This design was run with modified .lib files in place of the original ASAP7 PDK's. Gate delays, capacitances and power were changed (see the excerpt below), so these are not the results of the original ASAP7. The PDK's .lef, .gds and wire RC files are unchanged.

===== config.mk =====
export PLATFORM = asap7
export DESIGN_NAME = mem_bus_arbiter
export DESIGN_NICKNAME = d
export VERILOG_FILES = /design/src/rtl/mem_bus_arbiter_pkg.sv /design/src/rtl/mem_bus_arbiter_rr_picker.sv /design/src/rtl/mem_bus_arbiter.sv
export SDC_FILE = /design/constraint.sdc
export NUM_CORES = 1
export LEC_CHECK = 0
export BUFFER_PORTS_ARGS = -buffer_cell BUFx2_ASAP7_75t_R
export CAP_MARGIN = 20
export CORE_UTILIZATION = 40
export CORNER = TC
export CTS_BUF_LIST = BUFx2_ASAP7_75t_R
export CTS_CLUSTER_DIAMETER = 10
export DETAILED_ROUTE_END_ITERATION = 8
export GPL_ROUTABILITY_DRIVEN = 1
export PLACE_DENSITY = 0.7
export SYNTH_ARGS = -nofsm -noshare
export SYNTH_HDL_FRONTEND = slang
export SYNTH_SLANG_ARGS = --single-unit
export TC_NLDM_LIB_FILES = /design/modified/asap7sc7p5t_AO_RVT_TT_nldm_211120.lib /design/modified/asap7sc7p5t_INVBUF_RVT_TT_nldm_220122.lib /design/modified/asap7sc7p5t_OA_RVT_TT_nldm_211120.lib /design/modified/asap7sc7p5t_SIMPLE_RVT_TT_nldm_211120.lib /design/modified/asap7sc7p5t_SEQ_RVT_TT_nldm_220123.lib

===== constraint.sdc =====
# times in ps, capacitances in fF
create_clock -name clk -period 680 [get_ports clk]
set_clock_uncertainty 15 [all_clocks]
set_input_delay 34 -clock clk [delete_from_list [all_inputs] [get_ports clk]]
set_output_delay 34 -clock clk [all_outputs]
set_load 2 [all_outputs]

===== src/rtl/mem_bus_arbiter_pkg.sv =====
// rtl/mem_bus_arbiter_pkg.sv - shared constants and helpers for the memory bus arbiter
//
// Purpose: state encoding, requester index constants and a clog2 helper
//          shared by mem_bus_arbiter and rr_picker.
// Ports:   none (package).
package mem_bus_arbiter_pkg;

    // Arbiter state encoding
    localparam logic [1:0] IDLE   = 2'd0;
    localparam logic [1:0] ACCESS = 2'd1;
    localparam logic [1:0] ACK    = 2'd2;

    // Requester slots
    localparam int REQ_FETCH = 0;
    localparam int REQ_DATA  = 1;
    localparam int REQ_IO    = 2;

    // Smallest r with 2**r >= v
    function automatic int clog2(input int v);
        int r;
        r = 0;
        while ((1 << r) < v) begin
            r = r + 1;
        end
        return r;
    endfunction

endpackage


===== src/rtl/mem_bus_arbiter_rr_picker.sv =====
// rtl/mem_bus_arbiter_rr_picker.sv - combinational round-robin winner select
//
// Purpose: scans req starting at rr_ptr, wrapping mod NREQ, and returns the
//          first set bit as a one-hot vector plus its binary index.
// Ports:   req     - request levels
//          rr_ptr  - highest-priority index this round (must be < NREQ)
//          winner  - one-hot winner (all zero when req == 0)
//          win_idx - binary index of winner (0 when req == 0)
module rr_picker #(
    parameter int NREQ = 3,
    parameter int PW   = 2
) (
    input  logic [NREQ-1:0] req,
    input  logic [PW-1:0]   rr_ptr,
    output logic [NREQ-1:0] winner,
    output logic [PW-1:0]   win_idx
);

    always_comb begin
        int  idx;
        logic found;
        winner  = '0;
        win_idx = '0;
        found   = 1'b0;
        idx     = 0;
        for (int k = 0; k < NREQ; k++) begin
            // Explicit wrap: NREQ need not be a power of two
            idx = int'(rr_ptr) + k;
            if (idx >= NREQ) begin
                idx = idx - NREQ;
            end
            if (!found && req[idx]) begin
                winner[idx] = 1'b1;
                win_idx     = PW'(idx);
                found       = 1'b1;
            end
        end
    end

endmodule


===== src/rtl/mem_bus_arbiter.sv =====
// rtl/mem_bus_arbiter.sv - round-robin arbiter sharing one memory port among NREQ masters
//
// Purpose: one transaction at a time; the winner's request is latched, driven
//          on the memory port for WAIT+1 cycles, read data is captured, and a
//          one-cycle ack returns to the winner, followed by one idle cycle.
// Ports:   clk, reset (async, active-low)
//          req/req_wen/req_addr/req_wdata - per-requester request (flattened buses)
//          gnt   - one-hot grant, high during ACCESS and ACK
//          ack   - one-hot completion pulse
//          rdata - data of the last completed read
//          mem_en/mem_wen/mem_addr/mem_wdata/mem_rdata - memory port
//          busy  - transaction in progress
module mem_bus_arbiter
    import mem_bus_arbiter_pkg::*;
#(
    parameter int NREQ = 3,
    parameter int AW   = 32,
    parameter int DW   = 32,
    parameter int WAIT = 2
) (
    input  logic               clk,
    input  logic               reset,
    input  logic [NREQ-1:0]    req,
    input  logic [NREQ-1:0]    req_wen,
    input  logic [NREQ*AW-1:0] req_addr,
    input  logic [NREQ*DW-1:0] req_wdata,
    output logic [NREQ-1:0]    gnt,
    output logic [NREQ-1:0]    ack,
    output logic [DW-1:0]      rdata,
    output logic               mem_en,
    output logic               mem_wen,
    output logic [AW-1:0]      mem_addr,
    output logic [DW-1:0]      mem_wdata,
    input  logic [DW-1:0]      mem_rdata,
    output logic               busy
);

    localparam int PW = (NREQ > 1) ? clog2(NREQ) : 1;

    logic [1:0]      state;
    logic [NREQ-1:0] gnt_q;
    logic [PW-1:0]   idx_q;
    logic [PW-1:0]   rr_ptr;
    logic [AW-1:0]   addr_q;
    logic [DW-1:0]   wdata_q;
    logic            wen_q;
    logic [3:0]      wait_cnt;
    logic [DW-1:0]   rdata_q;

    logic [NREQ-1:0] winner;
    logic [PW-1:0]   win_idx;

    rr_picker #(
        .NREQ (NREQ),
        .PW   (PW)
    ) u_rr_picker (
        .req     (req),
        .rr_ptr  (rr_ptr),
        .winner  (winner),
        .win_idx (win_idx)
    );

    always_ff @(posedge clk or negedge reset) begin
        if (!reset) begin
            state    <= IDLE;
            gnt_q    <= '0;
            idx_q    <= '0;
            rr_ptr   <= '0;
            addr_q   <= '0;
            wdata_q  <= '0;
            wen_q    <= 1'b0;
            wait_cnt <= '0;
            rdata_q  <= '0;
        end else begin
            case (state)
                IDLE: begin
                    if (|req) begin
                        gnt_q    <= winner;
                        idx_q    <= win_idx;
                        addr_q   <= req_addr[int'(win_idx)*AW +: AW];
                        wdata_q  <= req_wdata[int'(win_idx)*DW +: DW];
                        wen_q    <= req_wen[win_idx];
                        wait_cnt <= 4'(WAIT);
                        state    <= ACCESS;
                    end
                end
                ACCESS: begin
                    if (wait_cnt != 4'd0) begin
                        wait_cnt <= wait_cnt - 4'd1;
                    end else begin
                        if (!wen_q) begin
                            rdata_q <= mem_rdata;
                        end
                        state <= ACK;
                    end
                end
                ACK: begin
                    rr_ptr <= (int'(idx_q) == NREQ - 1) ? '0 : idx_q + 1'b1;
                    gnt_q  <= '0;
                    state  <= IDLE;
                end
                default: begin
                    gnt_q <= '0;
                    state <= IDLE;
                end
            endcase
        end
    end

    // Memory outputs decode from state so an async reset drops them at once,
    // and the bus is zeroed outside ACCESS.
    assign mem_en    = (state == ACCESS);
    assign mem_wen   = (state == ACCESS) && wen_q;
    assign mem_addr  = (state == ACCESS) ? addr_q : '0;
    assign mem_wdata = (state == ACCESS) ? wdata_q : '0;
    assign ack       = (state == ACK) ? gnt_q : '0;
    assign gnt       = gnt_q;
    assign rdata     = rdata_q;
    assign busy      = (state != IDLE);

endmodule


===== asap7_excerpts/config.mk =====
# Excerpt of asap7/config.mk
# The design's config.mk overrides what is set with ?=.
export DONT_USE_CELLS          = *x1p*_ASAP7* *xp*_ASAP7*
export DONT_USE_CELLS          += SDF* ICG*
export MIN_ROUTING_LAYER       ?= M2
export MIN_CLK_ROUTING_LAYER   ?= M4
export MAX_ROUTING_LAYER       ?= M7

===== asap7_excerpts/tech.lef =====
# Excerpt of asap7/lef/asap7_tech_1x_201209.lef
LAYER M2
  TYPE ROUTING ;
  DIRECTION HORIZONTAL ;
  WIDTH 0.018 ;
  PITCH 0.045 0.036 ;
END M2
LAYER M3
  TYPE ROUTING ;
  DIRECTION VERTICAL ;
  PITCH 0.036 ;
  WIDTH 0.018 ;
END M3
LAYER M4
  TYPE ROUTING ;
  DIRECTION HORIZONTAL ;
  PITCH 0.048 ;
  WIDTH 0.024 ;
END M4
LAYER M5
  TYPE ROUTING ;
  DIRECTION VERTICAL ;
  PITCH 0.048 ;
  WIDTH 0.024 ;
END M5
LAYER M6
  TYPE ROUTING ;
  DIRECTION HORIZONTAL ;
  PITCH 0.064 ;
  WIDTH 0.032 ;
END M6
LAYER M7
  TYPE ROUTING ;
  DIRECTION VERTICAL ;
  PITCH 0.064 ;
  WIDTH 0.032 ;
  TYPE ROUTING ;
  DIRECTION VERTICAL ;
END M7
# Excerpt of asap7/lef/asap7sc7p5t_28_R_1x_220121a.lef
SITE asap7sc7p5t
  CLASS CORE ;
  SIZE 0.054 BY 0.270 ;
END asap7sc7p5t

===== asap7_excerpts/setRC.tcl =====
# Excerpt of asap7/setRC.tcl
# Resistance in kohm and capacitance in fF, per um of wire. Final timing uses extracted values instead.
set_layer_rc -layer M2 -resistance 4.62311E-02 -capacitance 1.84542E-01
set_layer_rc -layer M3 -resistance 3.63251E-02 -capacitance 1.53955E-01
set_layer_rc -layer M4 -resistance 2.03083E-02 -capacitance 1.89434E-01
set_layer_rc -layer M5 -resistance 1.93005E-02 -capacitance 1.71593E-01
set_layer_rc -layer M6 -resistance 1.18619E-02 -capacitance 1.76146E-01
set_layer_rc -layer M7 -resistance 1.25311E-02 -capacitance 1.47030E-01
set_wire_rc -signal -resistance 3.23151E-02 -capacitance 1.73323E-01
set_wire_rc -clock -resistance 5.13971E-02 -capacitance 1.44549E-01

===== asap7_excerpts/modified/cells.lib =====
/* Modified .lib (not the original ASAP7 values) */
/* An excerpt, not the whole library; the values are the modified ones that the flow read. Cells:
   for some kinds of gate, the type with the most total area after synthesis of the first run. It
   also covers part of the worst setup path after layout of the first run. Delay tables are given
   for some arcs of that path, cut to the rows and columns near its slews and loads. Where several
   tables fit an arc's edges, the slowest sets its delay; tables that set no delay on this path are
   left out. Further tables are examples, with their first few index points only. Units and nominal
   conditions, the same in each file, are given once. Other cells, attributes and tables are
   omitted. */
/* /design/modified/asap7sc7p5t_AO_RVT_TT_nldm_211120.lib (modified) */
library (asap7sc7p5t_AO_RVT_TT_nldm_211120) {
  delay_model : table_lookup;
  capacitive_load_unit (1,ff);
  leakage_power_unit : "1pW";
  time_unit : "1ps";
  voltage_unit : "1V";
  input_threshold_pct_fall : 50;
  input_threshold_pct_rise : 50;
  nom_voltage : 0.7;
  output_threshold_pct_fall : 50;
  output_threshold_pct_rise : 50;
  slew_lower_threshold_pct_fall : 10;
  slew_lower_threshold_pct_rise : 10;
  slew_upper_threshold_pct_fall : 90;
  slew_upper_threshold_pct_rise : 90;
  lu_table_template (delay_template_7x7_x1) {
    variable_1 : input_net_transition;
    variable_2 : total_output_net_capacitance;
  }
  power_lut_template (power_template_7x7_x1) {
    variable_1 : input_transition_time;
    variable_2 : total_output_net_capacitance;
  }
  cell (AO21x1_ASAP7_75t_R) {
    area : 0.08748;
    leakage_power () {
      value : 144.386;
    }
    pin (Y) {
      direction : output;
      function : "(A1 * A2) + (B)";
      internal_power () {
        related_pin : "B";
        when : "(!A1 * !A2)";
        rise_power (power_template_7x7_x1) {
          index_1 ("5, 10, 20");
          index_2 ("0.72, 1.44, 2.88");
          values ( \
            "0.148576, 0.154535, 0.159414", \
            "0.142461, 0.148083, 0.153142", \
            "0.136469, 0.141208, 0.147591" \
          );
        }
      }
    }
    pin (A1) {
      direction : input;
      capacitance : 0.572706;
      rise_capacitance : 0.572706;
      fall_capacitance : 0.563903;
    }
    pin (A2) {
      direction : input;
      capacitance : 0.587121;
      rise_capacitance : 0.587121;
      fall_capacitance : 0.586698;
    }
    pin (B) {
      direction : input;
      capacitance : 0.587859;
      rise_capacitance : 0.581445;
      fall_capacitance : 0.587859;
    }
  }
  cell (AO222x2_ASAP7_75t_R) {
    area : 0.17496;
    pin (Y) {
      direction : output;
      function : "(A1 * A2) + (B1 * B2) + (C1 * C2)";
      timing () {
        related_pin : "C1";
        timing_sense : positive_unate;
        timing_type : combinational;
        when : "(A1 * !A2 * B1 * !B2 * C2)";
        cell_fall (delay_template_7x7_x1) {
          index_1 ("160, 320");
          index_2 ("1.44, 2.88, 5.76");
          values ( \
            "139.449, 148.193, 161.474", \
            "180.731, 190.379, 204.583" \
          );
        }
      }
    }
    pin (A1) {
      direction : input;
      capacitance : 0.564398;
      rise_capacitance : 0.556986;
      fall_capacitance : 0.564398;
    }
    pin (A2) {
      direction : input;
      capacitance : 0.530106;
      rise_capacitance : 0.5301;
      fall_capacitance : 0.530106;
    }
    pin (B1) {
      direction : input;
      capacitance : 0.56073;
      rise_capacitance : 0.553896;
      fall_capacitance : 0.56073;
    }
    pin (B2) {
      direction : input;
      capacitance : 0.514017;
      rise_capacitance : 0.514017;
      fall_capacitance : 0.51272;
    }
    pin (C1) {
      direction : input;
      capacitance : 0.606818;
      rise_capacitance : 0.606818;
      fall_capacitance : 0.605891;
    }
    pin (C2) {
      direction : input;
      capacitance : 0.562161;
      rise_capacitance : 0.562161;
      fall_capacitance : 0.554754;
    }
  }
  cell (AOI21x1_ASAP7_75t_R) {
    area : 0.11664;
    pin (Y) {
      direction : output;
      function : "(!A1 * !B) + (!A2 * !B)";
      timing () {
        related_pin : "A1";
        timing_sense : negative_unate;
        timing_type : combinational;
        cell_fall (delay_template_7x7_x1) {
          index_1 ("20, 40, 80");
          index_2 ("1.44, 2.88, 5.76");
          values ( \
            "27.0749, 34.9815, 49.8056", \
            "35.2754, 45.6026, 62.2971", \
            "45.9486, 59.4892, 81.9834" \
          );
        }
      }
    }
    pin (A1) {
      direction : input;
      capacitance : 1.1459;
      rise_capacitance : 1.13179;
      fall_capacitance : 1.1459;
    }
    pin (A2) {
      direction : input;
      capacitance : 0.992188;
      rise_capacitance : 0.992188;
      fall_capacitance : 0.991339;
    }
    pin (B) {
      direction : input;
      capacitance : 1.1684;
      rise_capacitance : 1.1684;
      fall_capacitance : 1.16637;
    }
  }
}
/* /design/modified/asap7sc7p5t_INVBUF_RVT_TT_nldm_220122.lib (modified) */
library (asap7sc7p5t_INVBUF_RVT_TT_nldm_211120) {
  lu_table_template (delay_template_7x7_x1) {
    variable_1 : input_net_transition;
    variable_2 : total_output_net_capacitance;
  }
  cell (BUFx2_ASAP7_75t_R) {
    area : 0.0729;
    leakage_power () {
      value : 143.247;
    }
    pin (Y) {
      direction : output;
      function : "A";
      timing () {
        related_pin : "A";
        timing_sense : positive_unate;
        timing_type : combinational;
        cell_fall (delay_template_7x7_x1) {
          index_1 ("10, 20, 40");
          index_2 ("1.44, 2.88, 5.76");
          values ( \
            "26.4021, 30.4244, 37.3194", \
            "31.2229, 35.133, 41.9403", \
            "39.6554, 43.7823, 50.7045" \
          );
        }
      }
    }
    pin (A) {
      direction : input;
      capacitance : 0.523593;
      rise_capacitance : 0.523593;
      fall_capacitance : 0.523545;
    }
  }
  cell (INVx1_ASAP7_75t_R) {
    area : 0.04374;
    leakage_power () {
      value : 65.4833;
    }
    pin (Y) {
      direction : output;
      function : "!A";
      timing () {
        related_pin : "A";
        timing_sense : negative_unate;
        timing_type : combinational;
        cell_rise (delay_template_7x7_x1) {
          index_1 ("40, 80");
          index_2 ("0.72, 1.44, 2.88, 5.76");
          values ( \
            "22.5935, 29.806, 40.66, 57.5451", \
            "30.3607, 40.4976, 55.7866, 78.2202" \
          );
        }
      }
    }
    pin (A) {
      direction : input;
      capacitance : 0.663323;
      rise_capacitance : 0.663323;
      fall_capacitance : 0.663022;
    }
  }
}
/* /design/modified/asap7sc7p5t_OA_RVT_TT_nldm_211120.lib (modified) */
library (asap7sc7p5t_OA_RVT_TT_nldm_211120) {
  lu_table_template (delay_template_7x7_x1) {
    variable_1 : input_net_transition;
    variable_2 : total_output_net_capacitance;
  }
  cell (OA211x2_ASAP7_75t_R) {
    area : 0.11664;
    leakage_power () {
      value : 236.085;
    }
    pin (Y) {
      direction : output;
      function : "(A1 * B * C) + (A2 * B * C)";
    }
    pin (A1) {
      direction : input;
      capacitance : 0.517378;
      rise_capacitance : 0.51211;
      fall_capacitance : 0.517378;
    }
    pin (A2) {
      direction : input;
      capacitance : 0.547922;
      rise_capacitance : 0.54765;
      fall_capacitance : 0.547922;
    }
    pin (B) {
      direction : input;
      capacitance : 0.417441;
      rise_capacitance : 0.417441;
      fall_capacitance : 0.410802;
    }
    pin (C) {
      direction : input;
      capacitance : 0.428721;
      rise_capacitance : 0.428721;
      fall_capacitance : 0.419607;
    }
  }
  cell (OAI21x1_ASAP7_75t_R) {
    area : 0.11664;
    pin (Y) {
      direction : output;
      function : "(!A1 * !A2) + (!B)";
      timing () {
        related_pin : "A2";
        timing_sense : negative_unate;
        timing_type : combinational;
        cell_rise (delay_template_7x7_x1) {
          index_1 ("20, 40, 80");
          index_2 ("1.44, 2.88");
          values ( \
            "28.5664, 37.9411", \
            "35.5438, 46.3278", \
            "45.4015, 58.9685" \
          );
        }
      }
    }
    pin (A1) {
      direction : input;
      capacitance : 1.17914;
      rise_capacitance : 1.17914;
      fall_capacitance : 1.16287;
    }
    pin (A2) {
      direction : input;
      capacitance : 1.00965;
      rise_capacitance : 1.00965;
      fall_capacitance : 1.00957;
    }
    pin (B) {
      direction : input;
      capacitance : 1.32573;
      rise_capacitance : 1.32346;
      fall_capacitance : 1.32573;
    }
  }
}
/* /design/modified/asap7sc7p5t_SIMPLE_RVT_TT_nldm_211120.lib (modified) */
library (asap7sc7p5t_SIMPLE_RVT_TT_nldm_211120) {
  lu_table_template (delay_template_7x7_x1) {
    variable_1 : input_net_transition;
    variable_2 : total_output_net_capacitance;
  }
  power_lut_template (power_template_7x7_x1) {
    variable_1 : input_transition_time;
    variable_2 : total_output_net_capacitance;
  }
  cell (AND3x1_ASAP7_75t_R) {
    area : 0.08748;
    leakage_power () {
      value : 126.958;
    }
    pin (Y) {
      direction : output;
      function : "(A * B * C)";
      timing () {
        related_pin : "A";
        timing_sense : positive_unate;
        timing_type : combinational;
        cell_rise (delay_template_7x7_x1) {
          index_1 ("5, 10, 20");
          index_2 ("0.72, 1.44, 2.88");
          values ( \
            "33.2929, 39.0421, 48.8744", \
            "35.2625, 41.0836, 50.803", \
            "39.619, 45.2727, 55.0878" \
          );
        }
      }
      internal_power () {
        related_pin : "C";
        rise_power (power_template_7x7_x1) {
          index_1 ("5, 10");
          index_2 ("0.72, 1.44, 2.88");
          values ( \
            "0.152878, 0.159547, 0.166715", \
            "0.147851, 0.154214, 0.161425" \
          );
        }
      }
    }
    pin (A) {
      direction : input;
      capacitance : 0.743091;
      rise_capacitance : 0.742269;
      fall_capacitance : 0.743091;
    }
    pin (B) {
      direction : input;
      capacitance : 0.696799;
      rise_capacitance : 0.696799;
      fall_capacitance : 0.681787;
    }
    pin (C) {
      direction : input;
      capacitance : 0.695885;
      rise_capacitance : 0.695885;
      fall_capacitance : 0.679489;
    }
  }
  cell (NAND2x1_ASAP7_75t_R) {
    area : 0.08748;
    leakage_power () {
      value : 175.172;
    }
    pin (Y) {
      direction : output;
      function : "(!A) + (!B)";
      timing () {
        related_pin : "A";
        timing_sense : negative_unate;
        timing_type : combinational;
        cell_rise (delay_template_7x7_x1) {
          index_1 ("5, 10");
          index_2 ("0.72, 1.44, 2.88");
          values ( \
            "16.9147, 21.7463, 31.1702", \
            "19.7108, 24.701, 34.0934" \
          );
        }
      }
    }
    pin (A) {
      direction : input;
      capacitance : 1.04959;
      rise_capacitance : 1.04959;
      fall_capacitance : 1.01121;
    }
    pin (B) {
      direction : input;
      capacitance : 1.04975;
      rise_capacitance : 1.04817;
      fall_capacitance : 1.04975;
    }
  }
  cell (NOR2x1_ASAP7_75t_R) {
    area : 0.08748;
    leakage_power () {
      value : 118.17;
    }
    pin (Y) {
      direction : output;
      function : "(!A * !B)";
    }
    pin (A) {
      direction : input;
      capacitance : 1.15156;
      rise_capacitance : 1.1083;
      fall_capacitance : 1.15156;
    }
    pin (B) {
      direction : input;
      capacitance : 1.16976;
      rise_capacitance : 1.16976;
      fall_capacitance : 1.16692;
    }
  }
  cell (NOR2x2_ASAP7_75t_R) {
    area : 0.1458;
    pin (Y) {
      direction : output;
      function : "(!A * !B)";
      timing () {
        related_pin : "A";
        timing_sense : negative_unate;
        timing_type : combinational;
        cell_fall (delay_template_7x7_x1) {
          index_1 ("80, 160");
          index_2 ("23.04, 46.08");
          values ( \
            "83.2367, 127.261", \
            "112.524, 161.167" \
          );
        }
      }
    }
    pin (A) {
      direction : input;
      capacitance : 2.22041;
      rise_capacitance : 2.14204;
      fall_capacitance : 2.22041;
    }
    pin (B) {
      direction : input;
      capacitance : 2.35845;
      rise_capacitance : 2.35845;
      fall_capacitance : 2.35005;
    }
  }
  cell (OR3x1_ASAP7_75t_R) {
    area : 0.08748;
    leakage_power () {
      value : 124.471;
    }
    pin (Y) {
      direction : output;
      function : "(A) + (B) + (C)";
      timing () {
        related_pin : "A";
        timing_sense : positive_unate;
        timing_type : combinational;
        cell_rise (delay_template_7x7_x1) {
          index_1 ("5, 10, 20");
          index_2 ("0.72, 1.44");
          values ( \
            "24.0815, 29.6206", \
            "27.1145, 32.6432", \
            "32.3183, 37.8603" \
          );
        }
      }
    }
    pin (A) {
      direction : input;
      capacitance : 0.863603;
      rise_capacitance : 0.863603;
      fall_capacitance : 0.860542;
    }
    pin (B) {
      direction : input;
      capacitance : 0.807471;
      rise_capacitance : 0.790945;
      fall_capacitance : 0.807471;
    }
    pin (C) {
      direction : input;
      capacitance : 0.807888;
      rise_capacitance : 0.789821;
      fall_capacitance : 0.807888;
    }
  }
  cell (TIEHIx1_ASAP7_75t_R) {
    area : 0.04374;
    leakage_power () {
      value : 0.876833;
    }
    pin (H) {
      direction : output;
      function : "1";
    }
  }
}
/* /design/modified/asap7sc7p5t_SEQ_RVT_TT_nldm_220123.lib (modified) */
library (asap7sc7p5t_SEQ_RVT_TT_nldm_220123) {
  lu_table_template (delay_template_7x7) {
    variable_1 : input_net_transition;
    variable_2 : total_output_net_capacitance;
  }
  power_lut_template (passive_power_template_7x1) {
    variable_1 : input_transition_time;
  }
  cell (DFFASRHQNx1_ASAP7_75t_R) {
    area : 0.37908;
    leakage_power () {
      value : 285.669;
    }
    pin (QN) {
      direction : output;
      function : "IQN";
      timing () {
        related_pin : "CLK";
        timing_sense : non_unate;
        timing_type : rising_edge;
        cell_fall (delay_template_7x7) {
          index_1 ("80, 160");
          index_2 ("1.44, 2.88");
          values ( \
            "147.261, 164.632", \
            "168.696, 186.042" \
          );
        }
      }
    }
    pin (CLK) {
      direction : input;
      capacitance : 0.527705;
      rise_capacitance : 0.527705;
      fall_capacitance : 0.525649;
      internal_power () {
        when : "(!D * !RESETN * !SETN * !QN)";
        rise_power (passive_power_template_7x1) {
          index_1 ("5, 10");
          values ( \
            "0.280365, 0.277313" \
          );
        }
      }
    }
    pin (D) {
      direction : input;
      capacitance : 0.640314;
      rise_capacitance : 0.640314;
      fall_capacitance : 0.636981;
    }
    pin (RESETN) {
      direction : input;
      capacitance : 0.843361;
      rise_capacitance : 0.843361;
      fall_capacitance : 0.840549;
    }
    pin (SETN) {
      direction : input;
      capacitance : 1.23057;
      rise_capacitance : 1.22805;
      fall_capacitance : 1.23057;
    }
    ff (IQN,IQNN) {
      clear : "!SETN";
      clocked_on : "CLK";
      next_state : "!D";
      preset : "!RESETN";
    }
  }
}

Results with the modified .lib:
## Word-level counts from Yosys, hierarchy flattened

Index checks and enable logic that the tools add are counted.

- Word-level logic and storage cells: 97
- Memories kept: 0
- Latch bits: 0
- Bits in writable memories: 0
- Bits in read-only memories: 0
- Output and inout port bits: 105
- Register bits after elaboration: 110

- $lt $le $gt $ge: 10
- Bitwise gates (word level): 5
- Add/subtract/negate cells: 7
- Shifts and indexed selects: 2
- Multipliers: 0
- Reduce and logical (&&, ||, !) cells: 18
- Muxes and demuxes: 40
- Equal/unequal tests: 6
- Divide/modulo/power cells: 0

Operators by type and width:

| cell | number |
|---|---|
| variable part select 96 x 8 -> 32 bit | 2 |
| 2-to-1 mux 32 bit | 5 |
| greater-or-equal comparator 32 x 1 -> 1 bit, second input constant | 3 |
| < comparator 32 x 4 -> 1 bit, second input constant | 3 |
| greater-or-equal comparator 32 x 3 -> 1 bit, second input constant | 2 |
| subtractor 32 x 3 -> 32 bit, second input constant | 2 |
| 2-to-1 mux 3 bit | 5 |
| 2-to-1 mux 1 bit | 12 |
| 2-to-1 mux 2 bit | 6 |
| binary-select mux 1 bit (select 2 bit) | 4 |
| 2-to-1 mux 4 bit | 2 |
| case mux 4 bit (2 select lines) | 1 |
| demux 1 bit (select 2 bit) | 3 |
| logical AND 1 bit | 6 |
| OR 3 bit | 2 |
| case mux 3 bit (2 select lines) | 1 |
| AND reduction 2 bit | 3 |
| AND reduction 3 bit | 2 |
| == test 2 bit, second input constant | 2 |
| != test 2 bit, second input constant | 2 |
| case mux 2 bit (2 select lines) | 1 |
| nonzero test 2 bit | 2 |
| nonzero test 4 bit | 1 |
| subtractor 4 x 1 -> 4 bit, second input constant | 1 |
| 12 further kinds | 15 |

## Depth between registers and ports, before layout

Gate-level depths: netlist of the first run.

- Depth in word-level cells: 14
- Mapped depth: 8
- Gate-level depth less buffers: 6

## Hierarchy

Synthesis of the first run repeated with hierarchy kept, for this count alone.

- Cell total of the unflattened synthesis: 733
- Area total of the unflattened synthesis: 97.496 µm²

By module, submodules not included:

| module | instances | sequential area each (µm²) | area an instance (µm²) | cells each |
|---|---|---|---|---|
| mem_bus_arbiter | 1 | 41.699 | 96.155 | 719 |
| rr_picker | 1 | 0.000 | 1.341 | 14 |

## Least setup slack after synthesis of the first run

No wires, ideal clock.

- Kind: reg-to-reg
- Start point: register rr_ptr[1]
- End point: register addr_q[14]
- Required time: 610.6 ps
- Buffers on the path: 2
- Stages on the path, launching flop included: 8
- Path slack: 176.6 ps
- Arrival: 434.0 ps
- Library setup time: 54.4 ps
- Cell sequence: DFFASRHQNx1 INVx1 AND2x2 BUFx2 BUFx2 OA211x2 AO21x1 AO222x2

- Cells in the longest elaborated chain, start to end: 13
- Elaborated cells on any way between the ends: 30
- Those cells by class: 5 x add/sub; 3 x order compare; 1 x shift; 17 x mux; 4 x reduce/logical

Ends and longest elaborated chain:

| item | RTL line | RTL |
|---|---|---|
| start, declared | mem_bus_arbiter.sv:43 | `logic [PW-1:0] rr_ptr;` |
| start signal, assigned | mem_bus_arbiter.sv:98 | `rr_ptr <= (int'(idx_q) == NREQ - 1) ? '0 : idx_q + 1'b1;` |
| branches (longest 11 deep; another with subtractor 32 x 3 -> 32 bit) | - |  |
| 2-to-1 mux 2 bit (*) | mem_bus_arbiter_rr_picker.sv:32 | `if (!found && req[idx]) begin` |
| variable part select 96 x 8 -> 32 bit (*) | mem_bus_arbiter.sv:80 | `addr_q <= req_addr[int'(win_idx)*AW +: AW];` |
| end signal, assigned | mem_bus_arbiter.sv:80 |  |
| end, declared | mem_bus_arbiter.sv:44 | `logic [AW-1:0] addr_q;` |

Mark *: on every way between the ends. The select of a mux whose other input is x is not followed.
A chain may end at the register's enable or synchronous reset.

## Final worst setup path of the first run

- Start point: register rr_ptr[1]
- End point: register wdata_q[16]

- Cells in the longest elaborated chain, start to end: 13
- Elaborated cells on any way between the ends: 30
- Those cells by class: 5 x add/sub; 3 x order compare; 1 x shift; 17 x mux; 4 x reduce/logical

Ends and longest elaborated chain:

| item | RTL line | RTL |
|---|---|---|
| branches (longest 11 deep; another with subtractor 32 x 3 -> 32 bit) | - |  |
| 2-to-1 mux 2 bit (*) | mem_bus_arbiter_rr_picker.sv:32 |  |
| variable part select 96 x 8 -> 32 bit (*) | mem_bus_arbiter.sv:81 | `wdata_q <= req_wdata[int'(win_idx)*DW +: DW];` |
| end signal, assigned | mem_bus_arbiter.sv:81 |  |
| end, declared | mem_bus_arbiter.sv:45 | `logic [DW-1:0] wdata_q;` |

Marks and branches as above.

## Use of the excerpt's cells after synthesis of the first run

Instances and area:

| library cell | number | area of all instances (µm²) |
|---|---|---|
| DFFASRHQNx1 | 110 | 41.699 |
| AO21x1 | 104 | 9.098 |
| AND3x1 | 97 | 8.486 |
| OA211x2 | 67 | 7.815 |
| AO222x2 | 36 | 6.299 |
| INVx1 | 112 | 4.899 |
| BUFx2 | 55 | 4.010 |
| NOR2x1 | 33 | 2.887 |
| OAI21x1 | 5 | 0.583 |
| OR3x1 | 4 | 0.350 |
| NAND2x1 | 3 | 0.262 |
| NOR2x2 | 1 | 0.146 |
| AOI21x1 | 1 | 0.117 |
| TIEHIx1 | 1 | 0.044 |
| types not in the excerpt (14) | 71 | 8.821 |
| all cells | 700 | 95.514 |

## Slew, load and delay along the final worst setup path of the first run

Extracted parasitics: loads include the wires, and delays are computed at the effective capacitance, not at the whole load.

- Kind: reg-to-reg
- Launch clock arrival: 104.3 ps

Arcs:

| library cell | arc | edge in and out | wire delay to the input (ps) | input slew (ps) | load capacitance (fF) | arc delay (ps) | arrival at the output (ps) |
|---|---|---|---|---|---|---|---|
| DFFASRHQNx1 | CLK to QN | rise to fall | 0.0 | 80.9 | 2.50 | 160.2 | 264.4 |
| INVx1 | A to Y | fall to rise | 0.2 | 68.6 | 2.51 | 47.8 | 312.4 |
| AOI21x1 | A1 to Y | rise to fall | 0.2 | 56.4 | 1.81 | 42.6 | 355.2 |
| OAI21x1 | A2 to Y | fall to rise | 0.1 | 48.3 | 2.68 | 47.3 | 402.7 |
| BUFx3 | A to Y | rise to rise | 0.1 | 60.3 | 19.70 | 66.3 | 469.1 |
| NOR2x2 | A to Y | rise to fall | 1.3 | 90.4 | 30.95 | 90.1 | 560.5 |
| AO222x2 | C1 to Y | fall to fall | 25.9 | 182.1 | 0.65 | 140.3 | 726.7 |
| BUFx2 | A to Y | fall to fall | 0.1 | 30.7 | 0.68 | 33.6 | 760.3 |

- Arrival: 760.4 ps
- Required time: 778.3 ps
- Path slack: 18.0 ps

Results with the modified .lib:
==> flow_metrics.env, run 1 <==
export IMPL_p_int_w=0.000986
export IMPL_slew_violations=0
export IMPL_setup_viol=0
export IMPL_drc_errors=0
export IMPL_grt_usage=0.122
export IMPL_reg2reg_depth=7
export IMPL_synth_cell_types=28
export IMPL_worstReg2RegEnd="wdata_q[16]$_DFFE_PN0P_"
export IMPL_hold_violations=0
export IMPL_cts_buffers=9
export IMPL_final_common_cell="BUFx2"
export IMPL_fin_nets=1807
export IMPL_coreArea_sq_um=233
export IMPL_comb_power_share=0.685
export IMPL_cts_tree="built"
export IMPL_hold_buffers=247
export IMPL_postRouteAntennaNets=0
export IMPL_dp_cells=1201
export IMPL_die_h_um=17.5
export IMPL_p_leak_nw=135
export IMPL_final_cell_mix="BUFx2 (818), INVx1 (111), DFFASRHQNx1 (110), TIEHIx1 (110), AO21x1 (104)"
export IMPL_maxCapViolCount=0
export IMPL_wl_um=3530
export IMPL_ys_warn_count=1
export IMPL_layout_drive_gt1_share=0.611
export IMPL_vias=11300
export IMPL_n_antenna_cell=0
export IMPL_crit_type="reg -> reg"
export IMPL_cp_required_ps=778
export IMPL_synthCells=700
export IMPL_yosysSeqAreaShare=0.437
export IMPL_cts_path_max_buffers=2
export IMPL_status="complete, no violations"
export IMPL_worstMarginPinSlew_ps=214
export IMPL_seq_power_share=0.245
export IMPL_p_sw_w=0.000576
export IMPL_syn_to_final_growth_pct=68.0
export IMPL_overflow=0
export IMPL_grt_max_degree=69
export IMPL_fin_cells=1692
export IMPL_power_density_mw_per_mm2=9730
export IMPL_worstSetupStartpointType="register"
export IMPL_num_rows=56
export IMPL_syn_avg_cell_area_sq_um=0.136
export IMPL_fin_setup_tns_ps=0
export IMPL_cp_data_arrival_time_ps=760
export IMPL_r2r_start="rr_ptr[1]$_DFFE_PN0P_"
export IMPL_die_x_um=17.5
export IMPL_reg2reg_slack_ps=18
export IMPL_ios=337
export IMPL_peakVddDrop_v=0.00383
export IMPL_first_pass_iters=4
export IMPL_die_area_sq_um=305
export IMPL_postCtsSetupRepairBufs=0
export IMPL_clockPowerShare=0.070
export IMPL_endpoint_kind="register"
export IMPL_wl_per_cell_um=2.09
export IMPL_slew_headroom=0.333
export IMPL_finalCriticalPeriod_ps=662
export IMPL_clock_sinks=110
export IMPL_synth_seq_cells=110
export IMPL_portBuffers=336
export IMPL_clk_latency_ps=108
export IMPL_dpl_hpwl_um=2150
export IMPL_grt_pass1_wl_um=4770
export IMPL_cts_max_level=3
export IMPL_holdWs_ps=2.58
export IMPL_drtIter0Drc=297
export IMPL_hp_class="in -> async"
export IMPL_path_clk_slew_ps=92
export IMPL_initial_core_util=0.410
export IMPL_grt_pass1_vias=9477
export IMPL_vias_per_cell=6.66
export IMPL_rsz0062_at_grt="no"
export IMPL_period_share=0.974
export IMPL_switching_share=0.369
export IMPL_place_congestion=0.583
export IMPL_syn_cell_area_sq_um=95.5
export IMPL_crit_fanout=37
export IMPL_fmax_mhz=1510
export IMPL_root_buffer="BUFx2"
## area by class of cell
cell class / instances / area, sq um
Fill cell: 1108 / 72.2
Timing Repair Buffer: 829 / 61.1
Sequential cell: 110 / 41.7
Tap cell: 112 / 3.27
Clock inverter: 7 / 1.34
Inverter: 113 / 4.99
Tie cell: 110 / 4.81
Clock buffer: 9 / 0.656
Multi-Input combinational cell: 402 / 42.7
## state kept, by name, summed over array words and instances, names as in the netlist
signal	cells
addr_q	32
gnt	3
idx_q	2
rdata	32
rr_ptr	2
state	2
wait_cnt	4
wdata_q	32
wen_q	1
## worst max-delay path: stages (launching register included)
cell         delay, ps
DFFASRHQNx1        160
INVx1               48
AOI21x1             43
OAI21x1             47
BUFx3               66
NOR2x2              90
AO222x2            140
BUFx2               34
## cell usage after synthesis
master	instances	area (sq um)
TIEHIx1	1	0.0437
OAI21x1	5	0.583
OR3x1	4	0.350
AND3x1	97	8.49
NOR2x2	1	0.146
DFFASRHQNx1	110	41.7
NAND2x1	3	0.262
BUFx6f	7	1.02
AND4x1	4	0.408
INVx2	1	0.0583
NOR2x1	33	2.89
OR3x2	1	0.102
BUFx2	55	4.01
OAI22x1	3	0.437
BUFx4f	2	0.233
AND2x2	5	0.437
NAND2x2	1	0.146
AO221x1	28	4.08
OA21x2	4	0.408
OR2x2	1	0.0875
OA211x2	67	7.81
AND2x4	2	0.292
AO32x1	2	0.233
AO21x1	104	9.10
AO222x2	36	6.30
AOI21x1	1	0.117
BUFx3	10	0.875
INVx1	112	4.90
## how the worst max path moves through the flow
| stage | cells past startpoint | to | start |
|---|---|---|---|
| 2_1_floorplan | 7 | addr_q[14]$_DFFE_PN0P_ | rr_ptr[1]$_DFFE_PN0P_ |
| 3_3_place_gp | 6 | wdata_q[4]$_DFFE_PN0P_ | rr_ptr[1]$_DFFE_PN0P_ |
| 3_5_place_dp | 6 | addr_q[25]$_DFFE_PN0P_ | rr_ptr[1]$_DFFE_PN0P_ |
| 4_1_cts | 7 | wdata_q[18]$_DFFE_PN0P_ | rr_ptr[1]$_DFFE_PN0P_ |
| 5_1_grt | 7 | wdata_q[18]$_DFFE_PN0P_ | rr_ptr[1]$_DFFE_PN0P_ |
| 6_report | 7 | wdata_q[16]$_DFFE_PN0P_ | rr_ptr[1]$_DFFE_PN0P_ |
## power groups by stage
| stage | combinational (W) | sequential, W | clock, W |
|---|---|---|---|
| floorplan | 0.000674 | 0.000383 | 0 |
| global placement | 0.000853 | 0.000387 | 0 |
| CTS | 0.000995 | 0.000381 | 0.000109 |
| finish | 0.00107 | 0.000383 | 0.000109 |
| detailed placement | 0.000857 | 0.000388 | 0 |
| global route | 0.00110 | 0.000387 | 0.000114 |
## metal layers
| metal | track usage | wire length [um] | vias to the layer above |
|---|---|---|---|
| M5 | 0.0491 | 197 | 0 |
| M4 | 0.0625 | 575 | 197 |
| M1 | - | - | 4153 |
| M7 | 0 | 0 | - |
| M6 | 0 | 0 | 0 |
| M3 | 0.233 | 1710 | 1094 |
| M2 | 0.258 | 1050 | 5820 |
## kinds of logic after synthesis
| group | count (synthesis) | share of synthesized area |
|---|---|---|
| buffers and inverters | 187 | 0.116 |
| flip-flops | 110 | 0.437 |
| AND/OR/NAND/NOR | 152 | 0.142 |
| other | 1 | 0.000458 |
| AO/OA/AOI/OAI | 250 | 0.304 |
## per-stage QoR
step | cell area [sq um] | power, W | worst slack, ps | utilization
floorplan | 100 | 0.00106 | 177 | -
global placement | 124 | 0.00124 | 87.4 | 0.532
detailed placement | 124 | 0.00125 | 76.8 | 0.532
CTS | 144 | 0.00148 | 37.7 | 0.618
global route | 160 | 0.00161 | 1.78 | 0.690
finish | 160 | 0.00156 | 18.0 | 0.690
(Power assumes the default switching activity.)
==> run 2: changes to the inputs <==
--- a/config.mk
+++ b/config.mk
@@ -5,7 +5,7 @@
 export SDC_FILE = /design/constraint.sdc
 export NUM_CORES = 1
 export LEC_CHECK = 0
-export BUFFER_PORTS_ARGS = -buffer_cell BUFx2_ASAP7_75t_R
+export BUFFER_PORTS_ARGS = -buffer_cell BUFx3_ASAP7_75t_R
 export CAP_MARGIN = 20
 export CORE_UTILIZATION = 40
 export CORNER = TC
==> constraint.sdc (replaced) <==
# times in ps, capacitances in fF
create_clock -name clk -period 666 [get_ports clk]
set_clock_uncertainty 15 [all_clocks]
set_input_delay 33.3 -clock clk [delete_from_list [all_inputs] [get_ports clk]]
set_output_delay 33.3 -clock clk [all_outputs]
set_load 2 [all_outputs]
Results with the modified .lib:
==> run 2 against run 1 <==
  * Via count up 0.99%
  * Sequential power grew 2%
  * Combinational power is 8% higher
  * Count of clock-buffer cells in the layout is the same
  * Non-clock buffer count grew 13
  * Critical path depth shrank 2
  * Critical endpoint is now addr_q[16]$_DFFE_PN0P_
  * Clock power barely moved
==> flow_metrics.env, run 2 (same netlist as run 1, synthesis figures left out) <==
export IMPL_hold_violations=0
export IMPL_maxCapViolCount=0
export IMPL_vias=11400
export IMPL_cts_buffers=9
export IMPL_p_int_w=0.00106
export IMPL_comb_power_share=0.697
export IMPL_slew_violations=0
export IMPL_fin_setup_tns_ps=0
export IMPL_die_area_sq_um=305
export IMPL_postCtsSetupRepairBufs=0
export IMPL_worstSetupStartpointType="register"
export IMPL_overflow=0
export IMPL_layout_drive_gt1_share=0.614
export IMPL_grt_pass1_vias=9397
export IMPL_rsz0062_at_grt="no"
export IMPL_portBuffers=336
export IMPL_switching_share=0.359
export IMPL_final_common_cell="BUFx2"
export IMPL_n_antenna_cell=0
export IMPL_final_cell_mix="BUFx2 (496), BUFx3 (350), INVx1 (111)"
export IMPL_clockPowerShare=0.067
export IMPL_crit_type="reg -> reg"
export IMPL_wl_um=3600
export IMPL_crit_fanout=37
export IMPL_initial_core_util=0.410
export IMPL_slew_headroom=0.270
export IMPL_cp_required_ps=768
export IMPL_endpoint_kind="register"
export IMPL_syn_to_final_growth_pct=74.0
export IMPL_coreArea_sq_um=233
export IMPL_num_rows=56
export IMPL_worstMarginPinSlew_ps=234
export IMPL_finalCriticalPeriod_ps=649
export IMPL_clock_sinks=110
export IMPL_p_leak_nw=149
export IMPL_root_buffer="BUFx2"
export IMPL_status="complete, no violations"
export IMPL_drtIter0Drc=292
export IMPL_vias_per_cell=6.67
export IMPL_grt_max_degree=84
export IMPL_peakVddDrop_v=0.00420
export IMPL_wl_per_cell_um=2.11
export IMPL_fmax_mhz=1540
export IMPL_fin_nets=1820
export IMPL_path_clk_slew_ps=84
export IMPL_place_congestion=0.570
export IMPL_die_x_um=17.5
export IMPL_ios=337
export IMPL_grt_usage=0.122
export IMPL_cts_tree="built"
export IMPL_dpl_hpwl_um=2140
export IMPL_grt_pass1_wl_um=4760
export IMPL_first_pass_iters=5
export IMPL_cts_max_level=3
export IMPL_period_share=0.975
export IMPL_postRouteAntennaNets=0
export IMPL_holdWs_ps=7.98
export IMPL_hold_buffers=247
export IMPL_seq_power_share=0.236
export IMPL_power_density_mw_per_mm2=9980
export IMPL_setup_viol=0
export IMPL_p_sw_w=0.000595
export IMPL_cts_path_max_buffers=2
export IMPL_cp_data_arrival_time_ps=752
export IMPL_drc_errors=0
export IMPL_hp_class="in -> reg"
export IMPL_die_h_um=17.5
export IMPL_cts_resized=0
export IMPL_clk_latency_ps=105
## run 2: cell count changes in the layout (fill, tap and decap cells not counted), sizes merged
cell,previous run,this run
BUF,838,851
## run 2: critical path, stage by stage (launching register included)
cell and delay, ps:
DFFASRHQNx1 155, AND2x2 69, NAND2x2 102, NOR2x2 122, AO222x2 142, BUFx2 35
## run 2: area by class of cell
| type | count | area [sq um] |
|---|---|---|
| repair buffers | 842 | 66.8 |
| fillers | 1042 | 66.5 |
| multi-input cells | 402 | 42.7 |
| flip-flops and latches | 110 | 41.7 |
| inverters | 113 | 4.99 |
| tie cells | 110 | 4.81 |
| well taps | 112 | 3.27 |
| clock inverters | 7 | 1.34 |
| clock buffers | 9 | 0.656 |
## run 2: stage by stage
step	instances	cell area (sq um)	setup WS (ps)	power (W)	utilization
after floorplan	809	100	163	0.00108	-
after CTS	1465	149	31.0	0.00158	0.639
after detailed placement	1202	129	69.0	0.00133	0.553
after global placement	1202	129	75.2	0.00133	0.553
after global routing	1705	166	8.56	0.00170	0.714
final	1705	166	16.6	0.00166	0.714
## run 2: final timing paths
check	startpoint	endpoint	slack, ps	cells after the start
max in group asynchronous	reset	gnt[1]$_DFFE_PN0P_	419	8
min in group asynchronous	reset	addr_q[27]$_DFFE_PN0P_	22	7
max reg2reg	state[1]$_DFFE_PN0P_	addr_q[16]$_DFFE_PN0P_	17	5
max	state[1]$_DFFE_PN0P_	addr_q[16]$_DFFE_PN0P_	17	5
min reg2reg	gnt[0]$_DFFE_PN0P_	gnt[0]$_DFFE_PN0P_	98	1
min	req_wdata[17]	wdata_q[17]$_DFFE_PN0P_	8	5
## run 2: power groups by stage
stage	registers [W]	logic [W]	clock network [W]
floorplan	0.000391	0.000688	0
global placement	0.000395	0.000931	0
detailed placement	0.000396	0.000935	0
CTS	0.000389	0.00108	0.000112
global route	0.000396	0.00119	0.000118
finish	0.000392	0.00116	0.000111
## run 2: routing by layer
layer  part of all wire  track usage  vias up  routed length (um)
M1                    -            -     4179                   -
M5                0.054       0.0501        0                 193
M7                    0            0        -                   0
M4                 0.16       0.0555      192                 577
M3                 0.48        0.233     1154                1730
M2                 0.30        0.265     5851                1100
M6                    0            0        0                   0
==> run 3: changes to the inputs <==
--- a/config.mk
+++ b/config.mk
@@ -5,6 +5,7 @@
 export SDC_FILE = /design/constraint.sdc
 export NUM_CORES = 1
 export LEC_CHECK = 0
+export ABC_AREA = 1
 export BUFFER_PORTS_ARGS = -buffer_cell BUFx3_ASAP7_75t_R
 export CAP_MARGIN = 20
 export CORE_UTILIZATION = 40
@@ -13,7 +14,7 @@
 export CTS_CLUSTER_DIAMETER = 10
 export DETAILED_ROUTE_END_ITERATION = 8
 export GPL_ROUTABILITY_DRIVEN = 1
-export PLACE_DENSITY = 0.7
+export PLACE_DENSITY = 0.67
 export SYNTH_ARGS = -nofsm -noshare
 export SYNTH_HDL_FRONTEND = slang
 export SYNTH_SLANG_ARGS = --single-unit
Results with the modified .lib:
==> run 3 against run 2 <==
  * Sequential power up 7.9%
  * The flow now finishes with violations (negative hold slack, max-slew violations, negative setup slack)
  * Largest power group unchanged
  * Via count up 15%
  * Synthesized cell count up 36%
  * Non-clock buffer count up 201
  * Combinational power up 49%
  * Cell count up 28%
  * Largest cell class unchanged
==> flow_metrics.env, run 3 <==
export IMPL_comb_power_share=0.762
export IMPL_syn_to_final_growth_pct=74.2
export IMPL_initial_core_util=0.405
export IMPL_yosysTopAreaCellShare=0.344
export IMPL_ys_flop_type="DFFASRHQNx1"
export IMPL_finalCriticalPeriod_ps=669
export IMPL_postRouteAntennaNets=0
export IMPL_maxCapViolCount=0
export IMPL_ys_warn_count=1
export IMPL_place_congestion=0.562
export IMPL_status="complete, but fails checks"
export IMPL_synthArstFlopShare=1.00
export IMPL_wl_per_cell_um=1.93
export IMPL_fin_setup_tns_ps=-2.73
export IMPL_cts_tree="built"
export IMPL_grt_max_degree=72
export IMPL_endpoint_kind="output pin"
export IMPL_wl_um=4220
export IMPL_reg2reg_depth=14
export IMPL_num_rows=64
export IMPL_rsz0062_at_grt="yes"
export IMPL_seq_power_share=0.187
export IMPL_clockPowerShare=0.051
export IMPL_power_density_mw_per_mm2=10700
export IMPL_dpl_hpwl_um=2270
export IMPL_synth_cell_types=27
export IMPL_yosysSeqAreaShare=0.344
export IMPL_clk_latency_ps=109
export IMPL_cp_required_ps=618
export IMPL_first_pass_iters=4
export IMPL_syn_avg_cell_area_sq_um=0.128
export IMPL_drtIter0Drc=121
export IMPL_syn_cell_area_sq_um=121
export IMPL_switching_share=0.449
export IMPL_worstReg2RegEnd="addr_q[28]$_DFFE_PN0P_"
export IMPL_coreArea_sq_um=300
export IMPL_cts_path_max_buffers=2
export IMPL_layout_drive_gt1_share=0.556
export IMPL_cp_data_arrival_time_ps=620
export IMPL_crit_fanout=66
export IMPL_fmax_mhz=1500
export IMPL_die_h_um=19.4
export IMPL_power_total_w=0.00227
export IMPL_reg2reg_slack_ps=17
export IMPL_die_x_um=19.4
export IMPL_final_cell_mix="BUFx2 (674), BUFx3 (352), NOR2x1 (309)"
export IMPL_n_antenna_cell=0
export IMPL_grt_pass1_wl_um=5280
export IMPL_cts_buffers=9
export IMPL_hold_end="addr_q[20]$_DFFE_PN0P_"
export IMPL_holdWs_ps=-24.9
export IMPL_grt_usage=0.108
export IMPL_clock_sinks=110
export IMPL_hold_violations=48
export IMPL_synthCells=950
export IMPL_worstMarginPinSlew_ps=341
export IMPL_grt_pass1_vias=10700
export IMPL_setup_viol=1
export IMPL_synth_commonest_cells="NOR2x1 (309), DFFASRHQNx1 (110), NOR3x1 (107)"
export IMPL_netlist_top_cells_area="DFFASRHQNx1 (34%), NOR2x1 (22%), NOR3x1 (14%)"
export IMPL_vias_per_cell=5.98
export IMPL_p_int_w=0.00125
export IMPL_overflow=0
export IMPL_pre_cts_slack_ps=-53.3
export IMPL_final_common_cell="BUFx2"
export IMPL_portBuffers=336
export IMPL_cts_max_level=3
export IMPL_hp_class="in -> reg"
export IMPL_p_leak_nw=190
export IMPL_ios=337
export IMPL_crit_type="reg -> out"
export IMPL_synth_most_common_cell="NOR2x1"
export IMPL_root_buffer="BUFx2"
export IMPL_hold_start="req_addr[20]"
export IMPL_r2r_start="rr_ptr[1]$_DFFE_PN0P_"
export IMPL_fin_nets=2281
export IMPL_worst_slack_ps=-2.73
export IMPL_die_area_sq_um=377
export IMPL_synth_top_area_cell="DFFASRHQNx1"
export IMPL_p_sw_w=0.00102
export IMPL_path_clk_slew_ps=95
export IMPL_vias=13000
export IMPL_whs_path_depth=7
export IMPL_drc_errors=0
export IMPL_peakVddDrop_v=0.00548
export IMPL_slew_violations=25
export IMPL_slew_headroom=-0.0669
export IMPL_period_share=1.00
export IMPL_violations="negative hold slack, max-slew violations, negative setup slack"
export IMPL_synth_seq_cells=110
export IMPL_worstSetupStartpointType="register"
-- run 3: changes by cell type in the layout (fill, tap and decap cells not counted), moves of 65 or more --
| cell | change |
|---|---|
| NOR2x1 | +276 |
| AND3x1 | -93 |
| NOR3x1 | +105 |
| OAI21x1 | +66 |
| BUFx2 | +178 |
| OA211x2 | -66 |
| AO21x1 | -65 |
| NAND2x1 | +68 |
-- run 3: worst max-delay path by stage --
stage | slack (ps) | depth (start not counted) | start | endpoint
finish | -3 | 6 | state[1]$_DFFE_PN0P_ | mem_wdata[1]
global route | -25 | 6 | state[1]$_DFFE_PN0P_ | mem_wdata[20]
CTS | 1 | 6 | state[1]$_DFFE_PN0P_ | mem_wdata[1]
detailed placement | -53 | 12 | rr_ptr[0]$_DFFE_PN0P_ | wdata_q[12]$_DFFE_PN0P_
global placement | -40 | 12 | rr_ptr[0]$_DFFE_PN0P_ | addr_q[4]$_DFFE_PN0P_
floorplan | 68 | 14 | rr_ptr[1]$_DFFE_PN0P_ | addr_q[28]$_DFFE_PN0P_
-- run 3: cell type report --
class                           instances  area (sq um)
Clock buffer                            9         0.656
Clock inverter                          7          1.40
Fill cell                            1303          88.3
Inverter                               90          4.20
Multi-Input combinational cell        685          70.6
Sequential cell                       110          41.7
Tap cell                              128          3.73
Tie cell                              110          4.81
Timing Repair Buffer                 1043          84.1
-- run 3: power by group through the flow --
stage | logic (W) | clock network [W] | registers [W]
3_5_place_dp | 0.00145 | 0 | 0.000431
6_report | 0.00173 | 0.000117 | 0.000423
2_1_floorplan | 0.00108 | 0 | 0.000421
4_1_cts | 0.00158 | 0.000119 | 0.000422
5_1_grt | 0.00179 | 0.000123 | 0.000429
3_3_place_gp | 0.00145 | 0 | 0.000429
-- run 3: per-stage QoR --
stage               area (sq um)  utilization  cells
floorplan                    126            -   1059
detailed placement           159        0.530   1491
CTS                          183        0.611   1810
global route                 211        0.705   2182
finish                       211        0.705   2182
global placement             159        0.530   1491
-- run 3: cells by family (layout without fill, tap and decap cells) --
logic type | Yosys count | count (layout) | share of synthesized area
other | 1 | 110 | 0.000361
buffers and inverters | 154 | 1149 | 0.0756
AO/OA/AOI/OAI | 116 | 116 | 0.102
AND/OR/NAND/NOR | 569 | 569 | 0.478
flip-flops | 110 | 110 | 0.344
-- run 3: per-layer routing --
metal	wire, um	track usage
M2	1310	0.227
M3	2190	0.210
M4	468	0.0446
M5	248	0.0466
M6	1	0
M7	5	0
-- run 3: repair_timing --
action | CTS | global route
endpoints found under the hold margin | 205 | 97
setup buffers | 1 | 7
pin swaps | 0 | 4
cloned | 0 | 1
setup endpoints to repair | 64 | 118
hold buffers | 302 | 364
-- run 3: critical path, stage by stage, from the launching register on --
cell and delay, ps:
DFFASRHQNx1 152, INVx1 40, NOR2x1 43, INVx4 25, BUFx6f 64, NOR2x1 56
BUFx3 46
